The PDK used here is ASAP7 with modified .lib files: the timing, capacitance and power values were changed, while the .lef, .gds and wire RC files are unchanged. All results below are for the modified .lib, and differ from what the original PDK gives.

--- src/rtl/lcd_timing_pkg.sv ---
// Shared types and constants for the LCD scan sequencer.
// Contents: scan state enum, counter width, per-axis total helper.
// Used by lcd_axis_cnt and lcd_timing_ctrl.
package lcd_timing_pkg;

    // Counter width for both axes; totals must fit in it.
    localparam int CNT_W   = 11;
    localparam int CNT_MAX = 2047;

    typedef enum logic [1:0] {
        ST_IDLE = 2'd0,
        ST_RUN  = 2'd1,
        ST_STOP = 2'd2
    } state_e;

    // Length of one axis period: active + front porch + sync + back porch.
    function automatic int axis_total(input int active, input int fp,
                                      input int sync, input int bp);
        return active + fp + sync + bp;
    endfunction

endpackage

--- src/rtl/lcd_axis_cnt.sv ---
// One-dimension scan counter (used once for H, once for V).
// Ports: clk/rst, clr (force to 0), inc (advance), cnt, wrap (at last count),
//        active (cnt < ACTIVE), sync (cnt inside the sync pulse window).
module lcd_axis_cnt
    import lcd_timing_pkg::*;
#(
    parameter int ACTIVE = 480,
    parameter int FP     = 8,
    parameter int SYNC   = 4,
    parameter int BP     = 43
) (
    input  logic             clk,
    input  logic             rst,
    input  logic             clr,
    input  logic             inc,
    output logic [CNT_W-1:0] cnt,
    output logic             wrap,
    output logic             active,
    output logic             sync
);

    localparam int TOTAL = axis_total(ACTIVE, FP, SYNC, BP);

    if (TOTAL > CNT_MAX || TOTAL < 1) begin : g_total_err
        $error("lcd_axis_cnt: axis total %0d outside 1..%0d", TOTAL, CNT_MAX);
    end

    localparam logic [CNT_W-1:0] LAST    = CNT_W'(TOTAL - 1);
    localparam logic [CNT_W-1:0] ACT_END = CNT_W'(ACTIVE);
    localparam logic [CNT_W-1:0] SYNC_LO = CNT_W'(ACTIVE + FP);
    localparam logic [CNT_W-1:0] SYNC_HI = CNT_W'(ACTIVE + FP + SYNC);

    logic [CNT_W-1:0] cnt_q;
    logic [CNT_W-1:0] cnt_d;

    always_comb begin
        cnt_d = cnt_q;
        if (clr) begin
            cnt_d = '0;
        end else if (inc) begin
            cnt_d = (cnt_q == LAST) ? '0 : cnt_q + 1'b1;
        end
    end

    always_ff @(posedge clk) begin
        if (rst) begin
            cnt_q <= '0;
        end else begin
            cnt_q <= cnt_d;
        end
    end

    assign cnt    = cnt_q;
    assign wrap   = (cnt_q == LAST);
    assign active = (cnt_q < ACT_END);
    assign sync   = (cnt_q >= SYNC_LO) && (cnt_q < SYNC_HI);

endmodule

--- src/rtl/lcd_timing_ctrl.sv ---
// RGB LCD scan sequencer: H/V counters, DEN/X/Y/FRAME_START, panel DE/HS/VS, BUSY.
// Ports: CLK, RST (sync, active high), EN (level scan enable) in; DEN, X, Y,
//        FRAME_START, LCD_DE, LCD_HS (low active), LCD_VS (low active), BUSY out.
// Optional macro LCD_TIMING_ALIGN_EN adds one register stage on LCD_DE/HS/VS.
module lcd_timing_ctrl
    import lcd_timing_pkg::*;
#(
    parameter int LCD_WIDTH  = 480,
    parameter int LCD_HEIGHT = 272,
    parameter int H_FP       = 8,
    parameter int H_SYNC     = 4,
    parameter int H_BP       = 43,
    parameter int V_FP       = 8,
    parameter int V_SYNC     = 4,
    parameter int V_BP       = 12
) (
    input  logic             CLK,
    input  logic             RST,
    input  logic             EN,
    output logic             DEN,
    output logic [CNT_W-1:0] X,
    output logic [CNT_W-1:0] Y,
    output logic             FRAME_START,
    output logic             LCD_DE,
    output logic             LCD_HS,
    output logic             LCD_VS,
    output logic             BUSY
);

    state_e state_q, state_d;

    logic             scan_on;
    logic [CNT_W-1:0] h_cnt, v_cnt;
    logic             h_wrap, h_active, h_sync;
    logic             v_wrap, v_active, v_sync;
    logic             frame_last;

    // Counters only move while scanning; IDLE pins them at the origin.
    assign scan_on    = (state_q != ST_IDLE);
    assign frame_last = h_wrap && v_wrap;

    lcd_axis_cnt #(
        .ACTIVE (LCD_WIDTH),
        .FP     (H_FP),
        .SYNC   (H_SYNC),
        .BP     (H_BP)
    ) u_h_cnt (
        .clk    (CLK),
        .rst    (RST),
        .clr    (!scan_on),
        .inc    (scan_on),
        .cnt    (h_cnt),
        .wrap   (h_wrap),
        .active (h_active),
        .sync   (h_sync)
    );

    lcd_axis_cnt #(
        .ACTIVE (LCD_HEIGHT),
        .FP     (V_FP),
        .SYNC   (V_SYNC),
        .BP     (V_BP)
    ) u_v_cnt (
        .clk    (CLK),
        .rst    (RST),
        .clr    (!scan_on),
        .inc    (scan_on && h_wrap),
        .cnt    (v_cnt),
        .wrap   (v_wrap),
        .active (v_active),
        .sync   (v_sync)
    );

    // Next state. In STOP an EN rise beats the frame-end exit, so a re-enable
    // landing on the last pixel rolls straight into the next frame.
    always_comb begin
        state_d = state_q;
        unique case (state_q)
            ST_IDLE: if (EN) state_d = ST_RUN;
            ST_RUN:  if (!EN) state_d = ST_STOP;
            ST_STOP: begin
                if (EN) begin
                    state_d = ST_RUN;
                end else if (frame_last) begin
                    state_d = ST_IDLE;
                end
            end
            default: state_d = ST_IDLE;
        endcase
    end

    // Output decode from the current counters; registered below so every
    // output lags the counters by one clock and stays mutually aligned.
    logic             den_d, fs_d, hs_d, vs_d, busy_d;
    logic [CNT_W-1:0] x_d, y_d;
    logic             den_q, fs_q, hs_q, vs_q, busy_q;
    logic [CNT_W-1:0] x_q, y_q;

    always_comb begin
        den_d  = scan_on && h_active && v_active;
        x_d    = den_d ? h_cnt : '0;
        y_d    = den_d ? v_cnt : '0;
        fs_d   = scan_on && (h_cnt == '0) && (v_cnt == '0);
        hs_d   = !(scan_on && h_sync);
        vs_d   = !(scan_on && v_sync);
        busy_d = scan_on;
    end

    always_ff @(posedge CLK) begin
        if (RST) begin
            state_q <= ST_IDLE;
            den_q   <= 1'b0;
            x_q     <= '0;
            y_q     <= '0;
            fs_q    <= 1'b0;
            hs_q    <= 1'b1;
            vs_q    <= 1'b1;
            busy_q  <= 1'b0;
        end else begin
            state_q <= state_d;
            den_q   <= den_d;
            x_q     <= x_d;
            y_q     <= y_d;
            fs_q    <= fs_d;
            hs_q    <= hs_d;
            vs_q    <= vs_d;
            busy_q  <= busy_d;
        end
    end

    assign DEN         = den_q;
    assign X           = x_q;
    assign Y           = y_q;
    assign FRAME_START = fs_q;
    assign BUSY        = busy_q;

`ifdef LCD_TIMING_ALIGN_EN
    // Panel pins delayed one clock to line up with a registered colour path.
    logic de_dly_q, hs_dly_q, vs_dly_q;
    logic de_dly_d, hs_dly_d, vs_dly_d;

    always_comb begin
        de_dly_d = den_q;
        hs_dly_d = hs_q;
        vs_dly_d = vs_q;
    end

    always_ff @(posedge CLK) begin
        if (RST) begin
            de_dly_q <= 1'b0;
            hs_dly_q <= 1'b1;
            vs_dly_q <= 1'b1;
        end else begin
            de_dly_q <= de_dly_d;
            hs_dly_q <= hs_dly_d;
            vs_dly_q <= vs_dly_d;
        end
    end

    assign LCD_DE = de_dly_q;
    assign LCD_HS = hs_dly_q;
    assign LCD_VS = vs_dly_q;
`else
    assign LCD_DE = den_q;
    assign LCD_HS = hs_q;
    assign LCD_VS = vs_q;
`endif

endmodule

--- config.mk ---
export PLATFORM = asap7
export DESIGN_NAME = lcd_timing_ctrl
export DESIGN_NICKNAME = d
export VERILOG_FILES = /design/src/rtl/lcd_timing_pkg.sv /design/src/rtl/lcd_axis_cnt.sv /design/src/rtl/lcd_timing_ctrl.sv
export SDC_FILE = /design/constraint.sdc
export NUM_CORES = 1
export LEC_CHECK = 0
export ABC_AREA = 1
export BUFFER_PORTS_ARGS = -buffer_cell BUFx2_ASAP7_75t_R
export CORE_UTILIZATION = 59
export CORNER = WC
export CTS_CLUSTER_DIAMETER = 40
export DETAILED_ROUTE_END_ITERATION = 7
export HOLD_SLACK_MARGIN = 3.0
export PLACE_DENSITY = 0.91
export SKIP_CTS_REPAIR_TIMING = 1
export SYNTH_ARGS = -nofsm -noshare
export SYNTH_HDL_FRONTEND = slang
export SYNTH_SLANG_ARGS = --single-unit
export WC_NLDM_LIB_FILES = /design/modified/asap7sc7p5t_AO_RVT_SS_nldm_211120.lib /design/modified/asap7sc7p5t_INVBUF_RVT_SS_nldm_220122.lib /design/modified/asap7sc7p5t_OA_RVT_SS_nldm_211120.lib /design/modified/asap7sc7p5t_SIMPLE_RVT_SS_nldm_211120.lib /design/modified/asap7sc7p5t_SEQ_RVT_SS_nldm_220123.lib
--- constraint.sdc ---
# times in ps, capacitances in fF
create_clock -name CLK -period 589 [get_ports CLK]
set_input_delay 29.45 -clock CLK [delete_from_list [all_inputs] [get_ports CLK]]
set_output_delay 29.45 -clock CLK [all_outputs]
set_load 1 [all_outputs]
--- asap7_excerpts/config.mk ---
# Excerpt of asap7/config.mk
# The design's config.mk overrides what is set with ?=.
export DONT_USE_CELLS          = *x1p*_ASAP7* *xp*_ASAP7*
export DONT_USE_CELLS          += SDF* ICG*
export MIN_ROUTING_LAYER       ?= M2
export MIN_CLK_ROUTING_LAYER   ?= M4
export MAX_ROUTING_LAYER       ?= M7
--- asap7_excerpts/tech.lef ---
# Excerpt of asap7/lef/asap7_tech_1x_201209.lef
LAYER M2
  TYPE ROUTING ;
  DIRECTION HORIZONTAL ;
  WIDTH 0.018 ;
  PITCH 0.045 0.036 ;
END M2
LAYER M3
  TYPE ROUTING ;
  DIRECTION VERTICAL ;
  PITCH 0.036 ;
  WIDTH 0.018 ;
END M3
LAYER M4
  TYPE ROUTING ;
  DIRECTION HORIZONTAL ;
  PITCH 0.048 ;
  WIDTH 0.024 ;
END M4
LAYER M5
  TYPE ROUTING ;
  DIRECTION VERTICAL ;
  PITCH 0.048 ;
  WIDTH 0.024 ;
END M5
LAYER M6
  TYPE ROUTING ;
  DIRECTION HORIZONTAL ;
  PITCH 0.064 ;
  WIDTH 0.032 ;
END M6
LAYER M7
  TYPE ROUTING ;
  DIRECTION VERTICAL ;
  PITCH 0.064 ;
  WIDTH 0.032 ;
  TYPE ROUTING ;
  DIRECTION VERTICAL ;
END M7
# Excerpt of asap7/lef/asap7sc7p5t_28_R_1x_220121a.lef
SITE asap7sc7p5t
  CLASS CORE ;
  SIZE 0.054 BY 0.270 ;
END asap7sc7p5t
--- asap7_excerpts/setRC.tcl ---
# Excerpt of asap7/setRC.tcl
# Resistance in kohm and capacitance in fF, per um of wire. Final timing uses extracted values instead.
set_layer_rc -layer M2 -resistance 4.62311E-02 -capacitance 1.84542E-01
set_layer_rc -layer M3 -resistance 3.63251E-02 -capacitance 1.53955E-01
set_layer_rc -layer M4 -resistance 2.03083E-02 -capacitance 1.89434E-01
set_layer_rc -layer M5 -resistance 1.93005E-02 -capacitance 1.71593E-01
set_layer_rc -layer M6 -resistance 1.18619E-02 -capacitance 1.76146E-01
set_layer_rc -layer M7 -resistance 1.25311E-02 -capacitance 1.47030E-01
set_wire_rc -signal -resistance 3.23151E-02 -capacitance 1.73323E-01
set_wire_rc -clock -resistance 5.13971E-02 -capacitance 1.44549E-01
--- asap7_excerpts/modified/cells.lib ---
/* Modified .lib (not the original ASAP7 values) */
/* An excerpt, not the whole library; the values are the modified ones that the flow read. Cells:
   for some kinds of gate, the type with the most total area after synthesis of the first run. It
   also covers part of the worst setup path after layout of the first run. Delay tables are given
   for some arcs of that path, cut to the rows and columns near its slews and loads. Of an arc's
   conditions, only those that set its delay on the path are kept. The other tables are samples, cut
   to their first index points. All files have the units and conditions of the first. Everything
   else is left out. */
/* /design/modified/asap7sc7p5t_AO_RVT_SS_nldm_211120.lib (modified) */
library (asap7sc7p5t_AO_RVT_SS_nldm_211120) {
  delay_model : table_lookup;
  capacitive_load_unit (1,ff);
  leakage_power_unit : "1pW";
  time_unit : "1ps";
  voltage_unit : "1V";
  input_threshold_pct_fall : 50;
  input_threshold_pct_rise : 50;
  nom_voltage : 0.63;
  output_threshold_pct_fall : 50;
  output_threshold_pct_rise : 50;
  slew_lower_threshold_pct_fall : 10;
  slew_lower_threshold_pct_rise : 10;
  slew_upper_threshold_pct_fall : 90;
  slew_upper_threshold_pct_rise : 90;
  lu_table_template (delay_template_7x7_x1) {
    variable_1 : input_net_transition;
    variable_2 : total_output_net_capacitance;
  }
  cell (AO21x1_ASAP7_75t_R) {
    area : 0.08748;
    leakage_power () {
      value : 1244.54;
    }
    pin (Y) {
      direction : output;
      function : "(A1 * A2) + (B)";
      max_capacitance : 46.08;
      timing () {
        related_pin : "A1";
        timing_sense : positive_unate;
        timing_type : combinational;
        cell_rise (delay_template_7x7_x1) {
          index_1 ("5, 10, 20");
          index_2 ("0.72, 1.44");
          values ( \
            "39.0033, 47.303", \
            "40.9993, 49.3038", \
            "44.8596, 53.11" \
          );
        }
      }
    }
    pin (A1) {
      direction : input;
      capacitance : 0.560812;
    }
    pin (A2) {
      direction : input;
      capacitance : 0.575795;
    }
    pin (B) {
      direction : input;
      capacitance : 0.576764;
    }
  }
}
/* /design/modified/asap7sc7p5t_INVBUF_RVT_SS_nldm_220122.lib (modified) */
library (asap7sc7p5t_INVBUF_RVT_SS_nldm_211120) {
  lu_table_template (delay_template_7x7_x1) {
    variable_1 : input_net_transition;
    variable_2 : total_output_net_capacitance;
  }
  power_lut_template (power_template_7x7_x1) {
    variable_1 : input_transition_time;
    variable_2 : total_output_net_capacitance;
  }
  cell (BUFx2_ASAP7_75t_R) {
    area : 0.0729;
    leakage_power () {
      value : 942.95;
    }
    pin (Y) {
      direction : output;
      function : "A";
      max_capacitance : 92.16;
      timing () {
        related_pin : "A";
        timing_sense : positive_unate;
        timing_type : combinational;
        cell_rise (delay_template_7x7_x1) {
          index_1 ("40, 80");
          index_2 ("2.88, 5.76, 11.52, 23.04");
          values ( \
            "55.0146, 67.6935, 92.0676, 140.551", \
            "68.5608, 81.4058, 105.952, 154.276" \
          );
        }
      }
    }
    pin (A) {
      direction : input;
      capacitance : 0.59767;
    }
  }
  cell (INVx1_ASAP7_75t_R) {
    area : 0.04374;
    leakage_power () {
      value : 424.295;
    }
    pin (Y) {
      direction : output;
      function : "!A";
      max_capacitance : 46.08;
      timing () {
        related_pin : "A";
        timing_sense : negative_unate;
        timing_type : combinational;
        cell_rise (delay_template_7x7_x1) {
          index_1 ("5, 10, 20");
          index_2 ("0.72, 1.44");
          values ( \
            "8.94243, 13.161", \
            "10.535, 14.7826", \
            "13.689, 18.0259" \
          );
        }
      }
      internal_power () {
        related_pin : "A";
        rise_power (power_template_7x7_x1) {
          index_1 ("5, 10");
          index_2 ("0.72, 1.44");
          values ( \
            "0.0910845, 0.0924906", \
            "0.0884807, 0.0904849" \
          );
        }
      }
    }
    pin (A) {
      direction : input;
      capacitance : 0.682944;
    }
  }
}
/* /design/modified/asap7sc7p5t_OA_RVT_SS_nldm_211120.lib (modified) */
library (asap7sc7p5t_OA_RVT_SS_nldm_211120) {
  lu_table_template (delay_template_7x7_x1) {
    variable_1 : input_net_transition;
    variable_2 : total_output_net_capacitance;
  }
  power_lut_template (power_template_7x7_x1) {
    variable_1 : input_transition_time;
    variable_2 : total_output_net_capacitance;
  }
  cell (OAI21x1_ASAP7_75t_R) {
    area : 0.11664;
    leakage_power () {
      value : 1240.99;
    }
    pin (Y) {
      direction : output;
      function : "(!A1 * !A2) + (!B)";
      max_capacitance : 46.08;
      timing () {
        related_pin : "B";
        timing_sense : negative_unate;
        timing_type : combinational;
        when : "(!A1 * A2)";
        cell_rise (delay_template_7x7_x1) {
          index_1 ("20, 40");
          index_2 ("0.72, 1.44, 2.88");
          values ( \
            "11.8143, 14.4887, 18.8179", \
            "15.5953, 19.3304, 25.1122" \
          );
        }
      }
      internal_power () {
        related_pin : "B";
        when : "(!A1 * A2)";
        rise_power (power_template_7x7_x1) {
          index_1 ("5, 10");
          index_2 ("0.72, 1.44");
          values ( \
            "0.262916, 0.266206", \
            "0.258243, 0.261525" \
          );
        }
      }
    }
    pin (A1) {
      direction : input;
      capacitance : 0.791745;
    }
    pin (A2) {
      direction : input;
      capacitance : 0.673263;
    }
    pin (B) {
      direction : input;
      capacitance : 0.899021;
    }
  }
}
/* /design/modified/asap7sc7p5t_SIMPLE_RVT_SS_nldm_211120.lib (modified) */
library (asap7sc7p5t_SIMPLE_RVT_SS_nldm_211120) {
  lu_table_template (delay_template_7x7_x1) {
    variable_1 : input_net_transition;
    variable_2 : total_output_net_capacitance;
  }
  cell (AND2x2_ASAP7_75t_R) {
    area : 0.08748;
    pin (Y) {
      direction : output;
      function : "(A * B)";
      max_capacitance : 92.16;
      timing () {
        related_pin : "B";
        timing_sense : positive_unate;
        timing_type : combinational;
        cell_rise (delay_template_7x7_x1) {
          index_1 ("20, 40");
          index_2 ("1.44, 2.88");
          values ( \
            "40.7494, 47.7758", \
            "48.5516, 55.5494" \
          );
        }
      }
    }
    pin (A) {
      direction : input;
      capacitance : 0.456446;
    }
    pin (B) {
      direction : input;
      capacitance : 0.500196;
    }
  }
  cell (AND3x1_ASAP7_75t_R) {
    area : 0.08748;
    leakage_power () {
      value : 572.964;
    }
    pin (Y) {
      direction : output;
      function : "(A * B * C)";
      max_capacitance : 46.08;
      timing () {
        related_pin : "A";
        timing_sense : positive_unate;
        timing_type : combinational;
        cell_fall (delay_template_7x7_x1) {
          index_1 ("20, 40");
          index_2 ("1.44, 2.88");
          values ( \
            "36.661, 45.6975", \
            "44.2024, 53.2307" \
          );
        }
      }
    }
    pin (A) {
      direction : input;
      capacitance : 0.559641;
    }
    pin (B) {
      direction : input;
      capacitance : 0.521356;
    }
    pin (C) {
      direction : input;
      capacitance : 0.52055;
    }
  }
  cell (NAND2x1_ASAP7_75t_R) {
    area : 0.08748;
    leakage_power () {
      value : 611.94;
    }
    pin (Y) {
      direction : output;
      function : "(!A) + (!B)";
      max_capacitance : 46.08;
    }
    pin (A) {
      direction : input;
      capacitance : 1.00814;
    }
    pin (B) {
      direction : input;
      capacitance : 1.00764;
    }
  }
  cell (NAND3x1_ASAP7_75t_R) {
    area : 0.16038;
    pin (Y) {
      direction : output;
      function : "(!A) + (!B) + (!C)";
      max_capacitance : 46.08;
      timing () {
        related_pin : "A";
        timing_sense : negative_unate;
        timing_type : combinational;
        cell_rise (delay_template_7x7_x1) {
          index_1 ("40, 80");
          index_2 ("1.44, 2.88");
          values ( \
            "40.4738, 53.0129", \
            "54.1298, 70.7863" \
          );
        }
      }
    }
    pin (A) {
      direction : input;
      capacitance : 1.31378;
    }
    pin (B) {
      direction : input;
      capacitance : 1.27651;
    }
    pin (C) {
      direction : input;
      capacitance : 1.22002;
    }
  }
  cell (NOR2x2_ASAP7_75t_R) {
    area : 0.1458;
    leakage_power () {
      value : 1271.38;
    }
    pin (Y) {
      direction : output;
      function : "(!A * !B)";
      max_capacitance : 92.16;
      timing () {
        related_pin : "A";
        timing_sense : negative_unate;
        timing_type : combinational;
        cell_rise (delay_template_7x7_x1) {
          index_1 ("5, 10, 20");
          index_2 ("1.44, 2.88, 5.76");
          values ( \
            "18.9231, 25.325, 37.9652", \
            "21.1229, 27.5693, 40.2568", \
            "24.9225, 31.4104, 44.1459" \
          );
        }
      }
    }
    pin (A) {
      direction : input;
      capacitance : 1.84633;
    }
    pin (B) {
      direction : input;
      capacitance : 1.96576;
    }
  }
  cell (TIELOx1_ASAP7_75t_R) {
    area : 0.04374;
    leakage_power () {
      value : 0.697152;
    }
    pin (L) {
      direction : output;
      function : "0";
    }
  }
  cell (XOR2x2_ASAP7_75t_R) {
    area : 0.16038;
    leakage_power () {
      value : 2402.82;
    }
    pin (Y) {
      direction : output;
      function : "(A * !B) + (!A * B)";
      max_capacitance : 92.16;
      timing () {
        related_pin : "A";
        timing_sense : positive_unate;
        timing_type : combinational;
        when : "!B";
        cell_rise (delay_template_7x7_x1) {
          index_1 ("5, 10, 20");
          index_2 ("1.44, 2.88");
          values ( \
            "44.7073, 52.9707", \
            "46.6786, 54.9244", \
            "50.0745, 58.32" \
          );
        }
      }
    }
    pin (A) {
      direction : input;
      capacitance : 0.923508;
    }
    pin (B) {
      direction : input;
      capacitance : 0.98226;
    }
  }
}
/* /design/modified/asap7sc7p5t_SEQ_RVT_SS_nldm_220123.lib (modified) */
library (asap7sc7p5t_SEQ_RVT_SS_nldm_220123) {
  lu_table_template (delay_template_7x7) {
    variable_1 : input_net_transition;
    variable_2 : total_output_net_capacitance;
  }
  power_lut_template (passive_power_template_7x1) {
    variable_1 : input_transition_time;
  }
  cell (DFFHQNx1_ASAP7_75t_R) {
    area : 0.2916;
    leakage_power () {
      value : 2014.87;
    }
    pin (QN) {
      direction : output;
      function : "IQN";
      max_capacitance : 46.08;
      timing () {
        related_pin : "CLK";
        timing_sense : non_unate;
        timing_type : rising_edge;
        cell_fall (delay_template_7x7) {
          index_1 ("40, 80");
          index_2 ("2.88, 5.76");
          values ( \
            "152.861, 181.254", \
            "168.692, 197.082" \
          );
        }
      }
    }
    pin (CLK) {
      direction : input;
      capacitance : 0.35731;
      internal_power () {
        when : "(!D * !QN)";
        fall_power (passive_power_template_7x1) {
          index_1 ("5, 10");
          values ( \
            "0.28432, 0.282995" \
          );
        }
      }
    }
    pin (D) {
      direction : input;
      capacitance : 0.419781;
    }
    ff (IQN,IQNN) {
      clocked_on : "CLK";
      next_state : "!D";
    }
  }
}
# results with the modified .lib
== Yosys cells after proc, flatten, opt, wreduce, memory -nomap -nowiden ==
Cells that the tools add are included.

* Register bits: 51
* Latch bits: 0
* RAM bits: 0
* Bits in read-only memories: 0
* Input bits: 3
* Output and inout bits: 28
* Logic and storage cells: 53
* Memories: 0

* Add/subtract/negate cells: 2
* Multipliers: 0
* Div/mod/pow operators: 0
* Magnitude comparators: 6
* Eq/ne operators: 7
* Shifts and indexed selects: 0
* Multiplexer cells: 6
* Bitwise logic cells: 2
* Reductions and logical operators: 20

{| class="wikitable"
|+ Operators with widths
! operator !! number
|-
| 11-bit by 9-bit < comparator with 1-bit output (second input constant) || 4
|-
| 11-bit by 1-bit adder with 11-bit output (second input constant) || 2
|-
| 11-bit by 9-bit greater-or-equal comparator with 1-bit output (second input constant) || 2
|-
| 11-bit zero test || 2
|-
| 11-bit by 10-bit == test with 1-bit output (second input constant) || 1
|-
| 11-bit by 9-bit == test with 1-bit output (second input constant) || 1
|-
| 11-bit 2-to-1 mux || 1
|-
| 1-bit logical AND || 10
|-
| 2-bit 2-to-1 mux || 4
|-
| 2-bit one-hot mux with 3 select lines || 1
|-
| 2-bit != test (second input constant) || 2
|-
| 2-bit OR reduction || 2
|-
| 3-bit != test (second input constant) || 1
|-
| 3-bit AND reduction || 1
|-
| 3-bit OR reduction || 1
|-
| 2-bit by 1-bit == test with 1-bit output (second input constant) || 1
|-
| 2-bit == test (second input constant) || 1
|-
| 1-bit zero test || 2
|-
| 2-bit zero test || 1
|-
| 1-bit NOT || 2
|-
| 2-bit nonzero test || 1
|}

== Depth between registers and ports, before layout ==
Gate-level depths: netlist of the first run.

* Depth after elaboration: 5
* Mapped depth: 10
* Mapped depth without buffers: 10

== Hierarchy ==
From an unflattened synthesis of the first run, not the netlist that was laid out.

* Cell total of the unflattened synthesis: 294
* Area, all modules: 36.552 sq um

{| class="wikitable"
|+ Modules (own cells, without submodules)
! module !! instances !! cells each !! area an instance (sq um) !! seq. area each (sq um)
|-
| lcd_timing_ctrl || 1 || 123 || 16.402 || 8.456
|-
| lcd_axis_cnt (u_v_cnt) || 1 || 90 || 10.191 || 3.208
|-
| lcd_axis_cnt (u_h_cnt) || 1 || 81 || 9.958 || 3.208
|}

== Least setup slack after synthesis of the first run ==
Ideal clock, no wire load.

* Path type: register to register
* From: register u_v_cnt.cnt_q[0], in the netlist u_v_cnt.cnt[0]
* To: register u_v_cnt.cnt_q[9], in the netlist u_v_cnt.cnt[9]
* Data arrival time: 504.1 ps
* Slack: 42.9 ps
* Stages on the path, launching flop included: 10
* Clock period less this slack: 546.1 ps
* Cells stage by stage: DFFHQNx1 > NOR2x2 > NAND2x1 > NOR2x2 > NAND2x1 > AND2x2 > OAI21x1 > INVx1 > OAI21x1 > INVx1

* Cells in the longest elaborated chain, start to end: 2
* Elaborated cells between the ends (all ways): 3

{| class="wikitable"
|+ Ends and longest elaborated chain
! what !! line !! text
|-
| from (decl) || lcd_axis_cnt.sv:33 || <nowiki>logic [CNT_W-1:0] cnt_q;</nowiki>
|-
| from (signal assigned) || lcd_axis_cnt.sv:49 || <nowiki>cnt_q <= cnt_d;</nowiki>
|-
| 11-bit by 1-bit adder with 11-bit output / 11-bit by 9-bit == test with 1-bit output (equally long branches) || lcd_axis_cnt.sv:41 || <nowiki>cnt_d = (cnt_q == LAST) ? '0 : cnt_q + 1'b1;</nowiki>
|-
| 11-bit 2-to-1 mux * || lcd_axis_cnt.sv:41 ||
|}

Every way passes the cells marked *; elsewhere a longest branch is shown, timed or not.
A chain may end at the register's enable or synchronous reset.

== Worst setup path in the final report of the first run ==
* From: register u_h_cnt.cnt_q[7], in the netlist u_h_cnt.cnt[7]
* To: register u_v_cnt.cnt_q[4], in the netlist u_v_cnt.cnt[4]

* Cells in the longest elaborated chain, start to end: 2

{| class="wikitable"
|+ Ends and longest elaborated chain
! what !! line !! text
|-
| from (decl) || lcd_axis_cnt.sv:33 ||
|-
| from (signal assigned) || lcd_axis_cnt.sv:49 ||
|-
| 11-bit by 10-bit == test with 1-bit output || lcd_axis_cnt.sv:54 || <nowiki>assign wrap = (cnt_q == LAST);</nowiki>
|-
| 1-bit logical AND || lcd_timing_ctrl.sv:67 || <nowiki>.inc (scan_on && h_wrap),</nowiki>
|}

Every way passes these cells.

== Cells and area after synthesis of the first run, for the excerpt's cell types ==
{| class="wikitable"
|+ Cells by type
! library cell !! number !! area of all instances (sq um)
|-
| DFFHQNx1 || 51 || 14.872
|-
| OAI21x1 || 33 || 3.849
|-
| INVx1 || 77 || 3.368
|-
| AND3x1 || 27 || 2.362
|-
| NAND2x1 || 19 || 1.662
|-
| NOR2x2 || 11 || 1.604
|-
| AND2x2 || 11 || 0.962
|-
| XOR2x2 || 6 || 0.962
|-
| NAND3x1 || 5 || 0.802
|-
| BUFx2 || 7 || 0.510
|-
| AO21x1 || 4 || 0.350
|-
| TIELOx1 || 1 || 0.044
|-
| types not in the excerpt (16) || 51 || 5.497
|-
| total || 303 || 36.844
|}

== Worst setup path after layout of the first run, arc by arc ==
Extracted parasitics: loads include the wires, and delays are computed at the effective capacitance, not at the whole load.

* Path type: register to register
* Launch clock arrival: 114.3 ps

{| class="wikitable"
|+ Arcs
! library cell !! pins !! edge in and out !! wire delay to the input (ps) !! slew at the input (ps) !! fanout !! load capacitance (fF) !! arc delay (ps) !! output arrival (ps)
|-
| DFFHQNx1 || CLK->QN || rise->fall || 0.0 || 77.5 || 6 || 4.46 || 183.0 || 297.4
|-
| AND2x2 || B->Y || fall->fall || 0.5 || 108.4 || 3 || 2.03 || 73.8 || 371.7
|-
| AND3x1 || A->Y || fall->fall || 0.3 || 27.3 || 3 || 2.70 || 47.2 || 419.2
|-
| NAND3x1 || A->Y || fall->rise || 0.2 || 42.6 || 3 || 1.99 || 46.2 || 465.6
|-
| BUFx2 || A->Y || rise->rise || 0.1 || 64.6 || 10 || 9.05 || 88.7 || 554.4
|-
| OAI21x1 || A2->Y || rise->fall || 2.7 || 97.0 || 1 || 1.07 || 25.9 || 583.0
|-
| OAI21x1 || B->Y || fall->rise || 0.1 || 29.8 || 1 || 0.69 || 13.5 || 596.7
|-
| AND2x2 || B->Y || rise->rise || 0.1 || 27.5 || 1 || 0.47 || 38.9 || 635.7
|}

* Data arrival time: 635.7 ps
* Data required time: 674.9 ps
* Slack: 39.2 ps

# results with the modified .lib
==> summary.txt, run 1 <==
Worst setup path
  – Worst setup SP type: flip-flop
  – Arrival @ worst endpoint: 636 ps
  – CP max FO: 10
  – R2R depth: 7
  – Slowest CP cell: DFFHQNx1
  – Worst R2R End: u_v_cnt.cnt[4]$_SDFFE_PP0P_
  – Worst EP required: 675 ps
  – Cell family with most CP delay: simple AND/OR/NAND/NOR gates
  – CP endpoint kind: flip-flop
  – Crit-path max cell delay: 183 ps
  – R2R Path Start: u_h_cnt.cnt[7]$_SDFF_PP0_
  – Class of the most critical setup path: flip-flop to flip-flop
  – Setup slack, reg-to-reg: 39 ps
  – Crit-path cells: AND2x2, AND3x1, NAND3x1, BUFx2, OAI21x1, OAI21x1, AND2x2
  – WP buf/inv: 1

Routing
  – Drt wl/cell: 1.423 µm
  – TritonRoute pass-1 iters: 3
  – ANT nets after route: 0
  – Total wire length: 595 µm
  – Routed vias/inst: 5.804
  – Via count: 2426
  – Drt drc: 0
  – DRT iter0 DRCs: 40

Clocking
  – Clock tree buffer depth: 2
  – Total CTS buffers: 5
  – Clock sinks: 51
  – Clk root buf: BUFx2
  – CTS tree: built
  – Clk Latency, worst-skew pair: 117 ps
  – H-tree Lvls: 2
  – Clock transition at path regs: 78 ps

Die
  – I/O pin cnt: 31
  – Starting Density: 62.24%
  – Core area: 59.19 µm²
  – Die area: 98.05 µm²
  – Die height: 9.902 µm
  – Core Rows: 28
  – Die Wd: 9.902 µm

Worst hold path
  – Hold Path Class: input port to flip-flop
  – Hold Path Stages: 5
  – Worst min-delay path startpoint: RST
  – Hold Path End: state_q[0]$_SDFFE_PP0P_

Run
  – Max-Cap Viols: 0

Power and ir drop
  – P_sw: 0.02697 mW
  – Lkg Pwr: 304.9 nW
  – Pwr dens: 2218 nW/µm²
  – Clock network power share: 37.8%
  – Int Pwr: 0.06760 mW
  – Combinational Power Share: 7.9%
  – Sw Share: 28.43%
  – VDD IR max: 0.6918 mV
  – Reg power frac: 54.3%

Timing
  – Setup TNS: 0 ps
  – Final Hold Viols: 0
  – RSZ-0062 raised after global routing: no
  – Fin. max-slew vios: 0
  – Post-route clock period utilization: 93.34%
  – Minimum clock period: 549.8 ps
  – Relative slew margins: 50.26%
  – Fmax: 1819 MHz
  – Clock Skew: 14.37 ps
  – Worst Max-Slew Pin Slew: 159.2 ps
  – # setup viols final: 0
  – Hold slack: 18.45 ps

Logic synthesis
  – Prevailing post-synth register cell: DFFHQNx1
  – Yosys cell types: 28
  – Most area-consuming cells after synthesis: DFFHQNx1 40%, OAI21x1 10%, INVx1 9.1%
  – Synth Cell Area: 36.84 µm²
  – Synth warn: 1
  – Synth Instances: 303
  – Synth top cells by count: 77 x INVx1, 51 x DFFHQNx1, 33 x OAI21x1
  – Register area share after synthesis: 40.36%
  – Seq cells post-synth: 51
  – Synth top area share: 40.36%
  – Synth Area per Inst: 0.1216 µm²
  – Async SR Flop Fraction: 0%
  – Yosys top cell by area: DFFHQNx1
  – Top-count cell post-synth: INVx1

Layout
  – Layout net count: 364
  – Finished Layout Cells: 418
  – Share of layout cells above drive strength 1: 30.39%
  – Post-route cell area: 42.76 µm²
  – Area grow syn2layout: 16.07%
  – Antenna Cells: 0

Placed design
  – GPL Wtd Cong: 0.5627
  – # port buffers: 30
  – Final HPWL DP: 471.4 µm
  – Placed instance area: 41.71 µm²
  – Inst Count DP: 406

Global routing
  – Pin count of the biggest net entering global routing: 17
  – Global Route Usage Sum: 7.910%
  – First-pass GRT wire length: 998 µm
  – Vias in the first global route: 2308
  – Total congestion overflow: 0

Outcome
  – Outcome: complete, no violations
## state kept, by name (all words and copies together) (netlist names)
| signal | cells |
|---|---|
| DEN | 1 |
| BUSY | 1 |
| LCD_HS | 1 |
| X | 11 |
| FRAME_START | 1 |
| Y | 11 |
| u_v_cnt.cnt | 11 |
| LCD_VS | 1 |
| state_q | 2 |
| u_h_cnt.cnt | 11 |
## worst min-delay path: cells and delay by family
kind | cells | cell delay (ps)
AOI/OAI and AO/OA | 1 | 44
buffers and inverters | 4 | 110
## worst max-delay path by stage
stage | slack, ps | cells after the start | from | to
3_5_place_dp | 64 | 9 | u_v_cnt.cnt[5]$_SDFFE_PP0P_ | u_v_cnt.cnt[9]$_SDFFE_PP0P_
6_report | 39 | 7 | u_h_cnt.cnt[7]$_SDFF_PP0_ | u_v_cnt.cnt[4]$_SDFFE_PP0P_
4_1_cts | 42 | 7 | u_h_cnt.cnt[7]$_SDFF_PP0_ | u_v_cnt.cnt[4]$_SDFFE_PP0P_
5_1_grt | 16 | 7 | u_h_cnt.cnt[7]$_SDFF_PP0_ | u_v_cnt.cnt[7]$_SDFFE_PP0P_
3_3_place_gp | 69 | 9 | u_v_cnt.cnt[5]$_SDFFE_PP0P_ | u_v_cnt.cnt[9]$_SDFFE_PP0P_
2_1_floorplan | 43 | 9 | u_v_cnt.cnt[0]$_SDFFE_PP0P_ | u_v_cnt.cnt[9]$_SDFFE_PP0P_
## cell type report
class	instances	area, µm²
inverter	83	3.732
tap	56	1.633
multi-input combinational	160	17.42
clock buffer	7	0.6853
tie	4	0.1750
fill	265	16.43
clock inverter	1	0.07290
sequential	51	14.87
timing repair buffer	56	4.170
## cells by family after synthesis
family / after synthesis / share of synthesized area (%)
and+or+nand+nor: 109 / 30.43
DFF: 51 / 40.36
AOI/OAI and AO/OA: 44 / 13.81
buffers and inverters: 91 / 12.23
other: 1 / 0.1187
xor gates and xnor gates: 7 / 3.047
## routing by layer
metal  track usage, %  up-vias  wire [µm]
M7                  0        -          0
M6                  0        0          0
M5              3.575        0         28
M4              2.150       23         51
M3              16.76      119        309
M2              15.98     1248        205
M1                  -     1036          -
## layout by cell type, fill, tap and decap left out
cell type	count
AND2x4	1
BUFx10	1
INVx2	5
NOR2x1	18
BUFx2	59
AND4x1	10
XOR2x2	6
NOR2x2	11
DFFHQNx1	51
OA21x2	2
BUFx3	1
INVx3	2
OAI21x1	33
AO21x1	4
TIELOx1	4
NAND3x2	1
AOI21x1	1
AND2x2	11
NOR3x1	1
OA31x2	1
INVx1	77
NAND2x1	19
AND3x1	27
NAND2x2	2
OA211x2	3
AND3x2	1
XNOR2x2	1
NAND3x1	5
BUFx4f	1
AND5x1	2
BUFx6f	1
## metrics by stage
step	utilization [%]	setup WS [ps]	power (mW)
finish	72.24	39.22	0.09487
floorplan	-	42.87	0.05906
detailed placement	70.47	64.06	0.06074
global route	72.24	15.99	0.09870
global placement	70.47	69.17	0.06055
CTS	71.75	42.31	0.09500
## power by group through the flow
| stage | clock network (mW) | logic [mW] | registers [mW] |
|---|---|---|---|
| after floorplan | 0 | 0.00537 | 0.0537 |
| after global placement | 0 | 0.00701 | 0.0535 |
| after detailed placement | 0 | 0.00714 | 0.0536 |
| after CTS | 0.0363 | 0.00717 | 0.0516 |
| after global routing | 0.0391 | 0.00789 | 0.0517 |
| final | 0.0358 | 0.00748 | 0.0516 |
Power figures use the tool's default switching activity.
==> run 2: changes to the inputs <==
clock period = 575 ps   (was 589 ps; I/O delays follow)
# results with the modified .lib
==> run 2 against run 1 <==
Net effect:
- die area unchanged
- final cell count down 0.24%
- sequential share of layout area up 0.14 points
- largest power group unchanged
- fmax down 0.21%
- sequential cell count unchanged
- non-clock buffer count down 1
- critical path type unchanged
- core utilization down 0.30 points
- design area down 0.41%
==> summary.txt, run 2 (same netlist as run 1, synthesis figures left out) <==
Layout
  – Commonest non-fill, non-tap cell in the layout: INVx1
  – Share of layout cells above drive strength 1: 30.19%
  – Area grow syn2layout: 15.59%
  – Commonest non-fill, non-tap cells in the layout: 77 x INVx1, 58 x BUFx2, 51 x DFFHQNx1
  – FF+latch area: 14.87 µm²
  – Finished Layout Cells: 417
  – Fillcell total: 273
  – Layout net count: 363
  – Multi-input logic area: 17.42 µm²
  – Antenna Cells: 0

Worst setup path
  – Arrival @ worst endpoint: 643 ps
  – Crit-path cells: NOR2x1, NAND2x1, NOR2x2, NAND2x1, AND2x2, OAI21x1, INVx1, OAI21x1, INVx1
  – R2R Path Start: u_v_cnt.cnt[5]$_SDFFE_PP0P_
  – CP max FO: 7
  – Crit-path max cell delay: 199 ps
  – Slowest CP cell: DFFHQNx1
  – Worst setup SP type: flip-flop
  – Class of the most critical setup path: flip-flop to flip-flop
  – R2R depth: 9
  – Setup slack, reg-to-reg: 24 ps
  – Worst R2R End: u_v_cnt.cnt[9]$_SDFFE_PP0P_
  – CP endpoint kind: flip-flop
  – Worst EP required: 668 ps

Routing
  – Via count: 2474
  – ANT nets after route: 0
  – Total wire length: 588 µm
  – Routed vias/inst: 5.933
  – TritonRoute pass-1 iters: 2
  – DRT iter0 DRCs: 29
  – Drt wl/cell: 1.410 µm
  – Drt drc: 0

Worst hold path
  – Hold Path Stages: 5
  – Hold Path End: state_q[0]$_SDFFE_PP0P_
  – Worst min-delay path startpoint: RST
  – Hold Path Class: input port to flip-flop

Placed design
  – # port buffers: 30
  – Final HPWL DP: 460.4 µm
  – GPL Wtd Cong: 0.5706
  – Pre-CTS worst setup slack: 47.13 ps
  – Inst Count DP: 404

Power and ir drop
  – Clock network power share: 35.1%
  – Lkg Pwr: 303.6 nW
  – Reg power frac: 56.8%
  – Combinational Power Share: 8.1%
  – P_sw: 0.02943 mW
  – Sw Share: 31.60%
  – VDD IR max: 0.8315 mV
  – Pwr dens: 2187 nW/µm²
  – Int Pwr: 0.06340 mW

Global routing
  – Global Route Usage Sum: 7.619%
  – First-pass GRT wire length: 984 µm
  – Pin count of the biggest net entering global routing: 18
  – Total congestion overflow: 0
  – Vias in the first global route: 2301

Timing
  – Worst Max-Slew Pin Slew: 148.7 ps
  – Fmax: 1815 MHz
  – Minimum clock period: 550.9 ps
  – # setup viols final: 0
  – Fin. max-slew vios: 0
  – Relative slew margins: 53.54%
  – Clock Skew: 12.88 ps
  – Hold slack: 14.32 ps
  – Setup TNS: 0 ps
  – RSZ-0062 raised after global routing: no
  – Post-route clock period utilization: 95.81%
  – Fin worst setup slack: 24.08 ps
  – Final Hold Viols: 0

Clocking
  – Total CTS buffers: 5
  – H-tree Lvls: 2
  – Clk Latency, worst-skew pair: 117 ps
  – Clock transition at path regs: 83 ps
  – Clk root buf: BUFx2
  – Clock tree buffer depth: 2
  – Clock sinks: 51
  – CTS tree: built

Die
  – Die height: 9.902 µm
  – Core area: 59.19 µm²
  – Core Rows: 28
  – Die Wd: 9.902 µm
  – Starting Density: 62.24%
  – I/O pin cnt: 31
  – Die area: 98.05 µm²

Outcome
  – Outcome: complete, no violations

Run
  – Max-Cap Viols: 0
==> run 2: cell count changes in the layout (fill, tap and decap cells not counted), sizes merged <==
cell,previous run,this run
BUF,63,60
INV,84,86
==> run 2: layout make-up <==
type                       count  share of cell area (%)
tap                           56                   3.834
clock buffer                   5                  0.8559
clock inverter                 3                  0.5478
timing repair buffer          55                   9.757
tie                            4                  0.4108
inverter                      83                   8.764
multi-input combinational    160                   40.91
sequential                    51                   34.92
==> run 2: layer usage <==
| layer | track usage, % | part of all wire, % | routed length (µm) | vias up |
|---|---|---|---|---|
| M4 | 2.026 | 10 | 60 | 25 |
| M2 | 17.01 | 35 | 203 | 1275 |
| M1 | - | - | - | 1034 |
| M7 | 0 | 0 | 0 | - |
| M6 | 0 | 0 | 0 | 0 |
| M5 | 3.058 | 4.3 | 25 | 0 |
| M3 | 15.11 | 51 | 298 | 140 |
==> run 2: worst max-delay path: cells and delay by family, from the launching register on <==
family	cells	cell delay (ps)
AND/OR/NAND/NOR	5	273
buffers and inverters	2	29
flip-flops	1	199
AO/OA/AOI/OAI	2	26
==> run 2: worst max path at each step <==
stage / startpoint / end / slack [ps] / cells after the start
finish: u_v_cnt.cnt[5]$_SDFFE_PP0P_ / u_v_cnt.cnt[9]$_SDFFE_PP0P_ / 24 / 9
global route: u_v_cnt.cnt[5]$_SDFFE_PP0P_ / u_v_cnt.cnt[9]$_SDFFE_PP0P_ / 0.8 / 9
CTS: u_v_cnt.cnt[5]$_SDFFE_PP0P_ / u_v_cnt.cnt[9]$_SDFFE_PP0P_ / 26 / 9
detailed placement: u_v_cnt.cnt[5]$_SDFFE_PP0P_ / u_v_cnt.cnt[9]$_SDFFE_PP0P_ / 47 / 9
global placement: u_h_cnt.cnt[7]$_SDFF_PP0_ / u_v_cnt.cnt[8]$_SDFFE_PP0P_ / 63 / 7
floorplan: u_v_cnt.cnt[0]$_SDFFE_PP0P_ / u_v_cnt.cnt[9]$_SDFFE_PP0P_ / 29 / 9
==> run 2: through the flow <==
step	instance area, µm²	utilization, %	total power [mW]
CTS	42.22	71.33	0.09294
floorplan	36.97	-	0.06050
global route	42.59	71.95	0.09623
global placement	41.63	70.32	0.06193
detailed placement	41.63	70.32	0.06204
finish	42.59	71.95	0.09314
==> run 2: power by group through the flow <==
stage / clock (mW) / combinational [mW] / sequential, mW
final: 0.0327 / 0.00753 / 0.0529
after detailed placement: 0 / 0.00708 / 0.0550
after CTS: 0.0329 / 0.00710 / 0.0529
after global placement: 0 / 0.00699 / 0.0549
after global routing: 0.0353 / 0.00789 / 0.0531
after floorplan: 0 / 0.00549 / 0.0550
